==> src/rtl/bitonic_pkg.sv <==
// Shared types and helpers for the bitonic merger pipeline.
// Latency: none (package only).
// Backpressure: none (package only).
package bitonic_pkg;

    // Sort direction travelling with each vector.
    typedef enum logic {
        ASCEND  = 1'b0,
        DESCEND = 1'b1
    } dir_e;

    // Number of compare-and-swap stages for an n-element merge: log2(n).
    function automatic int stage_count(input int n);
        int s;
        s = 0;
        for (int v = 1; v < n; v = v * 2) begin
            s++;
        end
        return s;
    endfunction

endpackage

==> src/rtl/bitonic_merge_stage.sv <==
// One compare-and-swap layer of the bitonic merge plus its pipeline register.
// Latency: 1 cycle (registered output).
// Backpressure: holds data, valid, mode and direction whenever en_i is low.
module bitonic_merge_stage
    import bitonic_pkg::*;
#(
    parameter int DATAWIDTH  = 8,
    parameter int DATALENGTH = 16,
    parameter int STAGE      = 0
) (
    input  logic                 clk_i,
    input  logic                 rst_i,
    input  logic                 en_i,
    input  logic                 valid_i,
    input  logic                 sign_i,
    input  dir_e                 dir_i,
    input  logic [DATAWIDTH-1:0] x_i [DATALENGTH],
    output logic                 valid_o,
    output logic                 sign_o,
    output dir_e                 dir_o,
    output logic [DATAWIDTH-1:0] y_o [DATALENGTH]
);

    // Pair distance for this layer and index width into the vector.
    localparam int D    = DATALENGTH >> (STAGE + 1);
    localparam int LOGD = $clog2(D);
    localparam int IDXW = $clog2(DATALENGTH);

    logic [DATAWIDTH-1:0] nxt [DATALENGTH];
    logic [DATAWIDTH-1:0] ka;
    logic [DATAWIDTH-1:0] kb;
    logic [IDXW-1:0]      lo;
    logic [IDXW-1:0]      hi;
    logic                 swap;
    int                   lo_n;

    // Compare every (lo, lo+D) pair; flipping the MSB turns a signed compare
    // into an unsigned one, so a single magnitude comparator serves both modes.
    always_comb begin
        nxt  = x_i;
        ka   = '0;
        kb   = '0;
        lo   = '0;
        hi   = '0;
        swap = 1'b0;
        lo_n = 0;
        for (int p = 0; p < DATALENGTH / 2; p++) begin
            lo_n = ((p >> LOGD) << (LOGD + 1)) | (p & (D - 1));
            lo   = IDXW'(lo_n);
            hi   = IDXW'(lo_n + D);
            ka   = {x_i[lo][DATAWIDTH-1] ^ sign_i, x_i[lo][DATAWIDTH-2:0]};
            kb   = {x_i[hi][DATAWIDTH-1] ^ sign_i, x_i[hi][DATAWIDTH-2:0]};
            // Strict compares keep equal values in place.
            swap = (dir_i == ASCEND) ? (ka > kb) : (ka < kb);
            if (swap) begin
                nxt[lo] = x_i[hi];
                nxt[hi] = x_i[lo];
            end
        end
    end

    // Stage register: cleared by reset, advances only when the pipe is enabled.
    always_ff @(posedge clk_i) begin
        if (rst_i) begin
            valid_o <= 1'b0;
            sign_o  <= 1'b0;
            dir_o   <= ASCEND;
            y_o     <= '{default: '0};
        end else if (en_i) begin
            valid_o <= valid_i;
            sign_o  <= sign_i;
            dir_o   <= dir_i;
            y_o     <= nxt;
        end
    end

endmodule

==> src/rtl/bitonic_merger_pipe.sv <==
// Pipelined bitonic merger: sorts a bitonic vector ascending or descending.
// Latency: log2(DATALENGTH) cycles, one vector per cycle sustained.
// Backpressure: all stages stall together while valid_o && !ready_i.
module bitonic_merger_pipe
    import bitonic_pkg::*;
#(
    parameter int DATAWIDTH  = 8,
    parameter int DATALENGTH = 16
) (
    input  logic                 clk_i,
    input  logic                 rst_i,
    input  logic                 valid_i,
    output logic                 ready_o,
    input  logic                 sign_ctrl_i,
    input  logic                 dir_i,
    input  logic [DATAWIDTH-1:0] x_i [DATALENGTH],
    output logic                 valid_o,
    input  logic                 ready_i,
    output logic [DATAWIDTH-1:0] y_o [DATALENGTH]
);

    localparam int S = stage_count(DATALENGTH);

    // Reject unsupported geometries at elaboration time.
    if (DATALENGTH < 2 || (DATALENGTH & (DATALENGTH - 1)) != 0) begin : g_bad_len
        $error("bitonic_merger_pipe: DATALENGTH must be a power of two >= 2");
    end
    if (DATAWIDTH < 2) begin : g_bad_width
        $error("bitonic_merger_pipe: DATAWIDTH must be >= 2");
    end

    // Chain entry 0 is the input port; entry s+1 is the output of stage s.
    logic [DATAWIDTH-1:0] chain_dat [S+1][DATALENGTH];
    logic                 chain_vld [S+1];
    logic                 chain_sgn [S+1];
    dir_e                 chain_dir [S+1];

    assign chain_dat[0] = x_i;
    assign chain_vld[0] = valid_i;
    assign chain_sgn[0] = sign_ctrl_i;
    assign chain_dir[0] = dir_e'(dir_i);

    // The whole pipe moves as one unit, so the output slot decides readiness.
    assign ready_o = !valid_o || ready_i;

    for (genvar s = 0; s < S; s++) begin : g_stage
        bitonic_merge_stage #(
            .DATAWIDTH  (DATAWIDTH),
            .DATALENGTH (DATALENGTH),
            .STAGE      (s)
        ) u_stage (
            .clk_i   (clk_i),
            .rst_i   (rst_i),
            .en_i    (ready_o),
            .valid_i (chain_vld[s]),
            .sign_i  (chain_sgn[s]),
            .dir_i   (chain_dir[s]),
            .x_i     (chain_dat[s]),
            .valid_o (chain_vld[s+1]),
            .sign_o  (chain_sgn[s+1]),
            .dir_o   (chain_dir[s+1]),
            .y_o     (chain_dat[s+1])
        );
    end

    assign valid_o = chain_vld[S];
    assign y_o     = chain_dat[S];

endmodule

==> config.mk <==
export PLATFORM = ihp-sg13g2
export DESIGN_NAME = bitonic_merger_pipe
export DESIGN_NICKNAME = d
export VERILOG_FILES = /design/src/rtl/bitonic_pkg.sv /design/src/rtl/bitonic_merge_stage.sv /design/src/rtl/bitonic_merger_pipe.sv
export SDC_FILE = /design/constraint.sdc
export NUM_CORES = 2
export LEC_CHECK = 0
export ABC_AREA = 1
export BUFFER_PORTS_ARGS = -buffer_cell sg13g2_buf_2
export CORE_ASPECT_RATIO = 0.75
export CORE_MARGIN = 22
export CORE_UTILIZATION = 45
export DETAILED_ROUTE_END_ITERATION = 6
export HOLD_SLACK_MARGIN = 0.02
export SLEW_MARGIN = 40
export SYNTH_ARGS = -nofsm -noshare
export SYNTH_HDL_FRONTEND = slang
export SYNTH_HIERARCHICAL = 1
export SYNTH_SLANG_ARGS = --single-unit
==> constraint.sdc <==
create_clock -name clk_i -period 4.35 [get_ports clk_i]
set_input_delay 0.87 -clock clk_i [delete_from_list [all_inputs] [get_ports clk_i]]
set_output_delay 0.87 -clock clk_i [all_outputs]
set_load 0.005 [all_outputs]
==> impl_metrics.tcl <==
set metrics [dict create \
    worstSetupEndpointType "register" \
    register_area_um2 25600 \
    startpoint "g_stage[2].u_stage/sign_o" \
    core_um2 144000 \
    grt_pass1_wl_mm 233 \
    hold_path.startpoint "g_stage[3].u_stage/y_o[43]" \
    finalWirelength_mm 150 \
    fp-row-count 87 \
    synthCells 5209 \
    min_path_type "reg -> reg" \
    antenna_cells 0 \
    final_cell_mix "1260 x nand2_1, 1104 x nand3_1, 623 x a21oi_1" \
    outcome "finished with violations" \
    cts-root-buf "buf_16" \
    drcViolationCount 0 \
    critPathKind "reg -> reg" \
    layout_commonest_cell "nand2_1" \
    cts_tree "built" \
    nWellTaps 0 \
    drive_gt1_share_pct 7.32 \
    synthesis.area_um2 65300 \
    die_height_um 374 \
    slew_violations 0 \
    gp_congestion 0.521 \
    numCtsBuffers 83 \
    rr_startpoint "g_stage[2].u_stage/sign_o" \
    hold_viol 0 \
    fp.dieW_um 484 \
    num_io_pins 264 \
    syn_avg_cell_area_um2 12.5 \
    failed_checks "fanout limit" \
    final_cells 6200 \
    port-buffer-count 263 \
    vias 35807 \
    tns_ns 0 \
    routed_via_density 5.78 \
    multi_input_area_um2 31900 \
    post-cts-setup-buffers 0 \
    initial_core_util_pct 45.2 \
    post-place-cells 6102 \
    crit_path_start_kind "register" \
    clk_pin_slew_ns 0.03 \
    fin_crit_sh_pct 58.6 \
    hpwl_mm 124 \
    grt_max_degree 17 \
    holdWs_ns 0.298 \
    clk_latency_ns 0.35 \
    cts.path.max_buffers 3 \
    p_int_uw 15200 \
    max_slew_margin_pct 87.1 \
    setup_viol 0 \
    fin_worst_skew_ns 0.0176 \
    n_fill_cell 8774 \
    p_comb_share_pct 39.7 \
    post_cts_resized 0 \
    dr.pass1.iters 7 \
    worst_slew_pin_slew_ns 0.324 \
    final_nets 6321 \
    drtIter0Drc 2064 \
    fmax_ghz 0.393 \
    grt.overflow.total 0 \
    cts-htree-levels 4 \
    slowest_delay_ns 0.36 \
    cap_violations 0 \
    hold_buffers 0 \
    dieArea_um2 181000 \
    irDropWorstVdd_mv 11.3 \
    cts_num_sinks 522 \
    cellPowerDensity_nw_per_um2 310 \
    crit_chain "buf_1 -> buf_1 -> xnor2_1 -> inv_2 -> nand2_2 -> nand3_1 -> nor3_2 -> nand3_1 -> nand2_1 -> nand2_1 -> nand2_2 -> buf_1 -> buf_1 -> nand2_1 -> nand3_1 -> a21oi_1" \
    seqPwrFrac_pct 39.3 \
    p_switching_uw 7950 \
    final_util_pct 51.8 \
    area_delta_synth_final_pct 14.6 \
    drv_fanout 1 \
    arrival_ns 2.77 \
    power_uw 23200 \
    wire_per_inst_um 24.2 \
    drtAntennaViolNets 0 \
    rsz0062_at_grt "no" \
    grt.total_usage_pct 10.7 \
    hold_depth 2 \
    antenna_found_initial 0 \
    yosysWarnings 7 \
    r2r_cells 16 \
    worstPathRequired_ns 4.57 \
    p_leak_uw 4.65 \
    path_max_fanout 8 \
    fin_crit_ns 2.55 \
    first_global_vias 35258 \
    clkPwrFrac_pct 20.9 \
    crit_top_cell "buf_1" \
    cp_slowest_cell "dfrbpq_1" \
    swShare_pct 34.3 \
]
==> power groups by stage <==
stage                     clock, uW  combinational (uW)  sequential (uW)
after floorplan                   0                7390             8880
after global routing           5080               10500             9240
after CTS                      4900                9210             9130
after detailed placement          0                9170             9180
after global placement            0                8960             9160
final                          4850                9210             9110
==> worst paths after layout <==
check / end / slack (ns)
worst min register to register: g_stage[3].u_stage/y_o[43] / 0.30
worst max-delay path: g_stage[3].u_stage/y_o[48] / 1.80
worst max register to register: g_stage[3].u_stage/y_o[48] / 1.80
worst min-delay path: g_stage[3].u_stage/y_o[43] / 0.30
==> flip-flops by register name (all words and copies together), names as in the netlist <==
| name | cells |
|---|---|
| g_stage.u_stage/y_o | 512 |
| g_stage.u_stage/valid_o | 4 |
| g_stage.u_stage/dir_o | 3 |
| g_stage.u_stage/sign_o | 3 |
==> routing by layer <==
metal   global-route usage [%]  up-vias  wire (um)  part of all wire, %
Metal5                       0        -         78                0.052
Metal4                  0.0631       13       4200                  2.8
Metal3                    17.3      764      68100                   45
Metal2                    26.2    16164      77900                   52
Metal1                       -    18866          -                    -
==> final cells by class <==
class / count / area share, %
repair buffers: 733 / 7.75
flip-flops and latches: 522 / 34.2
clock buffers: 98 / 5.94
multi-input cells: 3724 / 42.7
inverters: 601 / 4.38
tie cells: 522 / 5.06
==> worst max-delay path: cells and delay by family, from the launching register on <==
| kind | cells | cell delay, ns |
|---|---|---|
| xor+xnor | 1 | 0.18 |
| flops | 1 | 0.36 |
| compound gates | 1 | 0.07 |
| simple gates | 9 | 0.85 |
| buf+inv | 5 | 0.96 |
==> stage by stage <==
stage / area [um2] / setup WS (ns)
4_1_cts: 74800 / 1.82
3_3_place_gp: 70400 / 1.71
3_5_place_dp: 70400 / 1.66
2_1_floorplan: 69000 / 2.29
5_1_grt: 74800 / 1.52
6_report: 74800 / 1.80
Note: power is estimated with default switching activity, not from simulation.
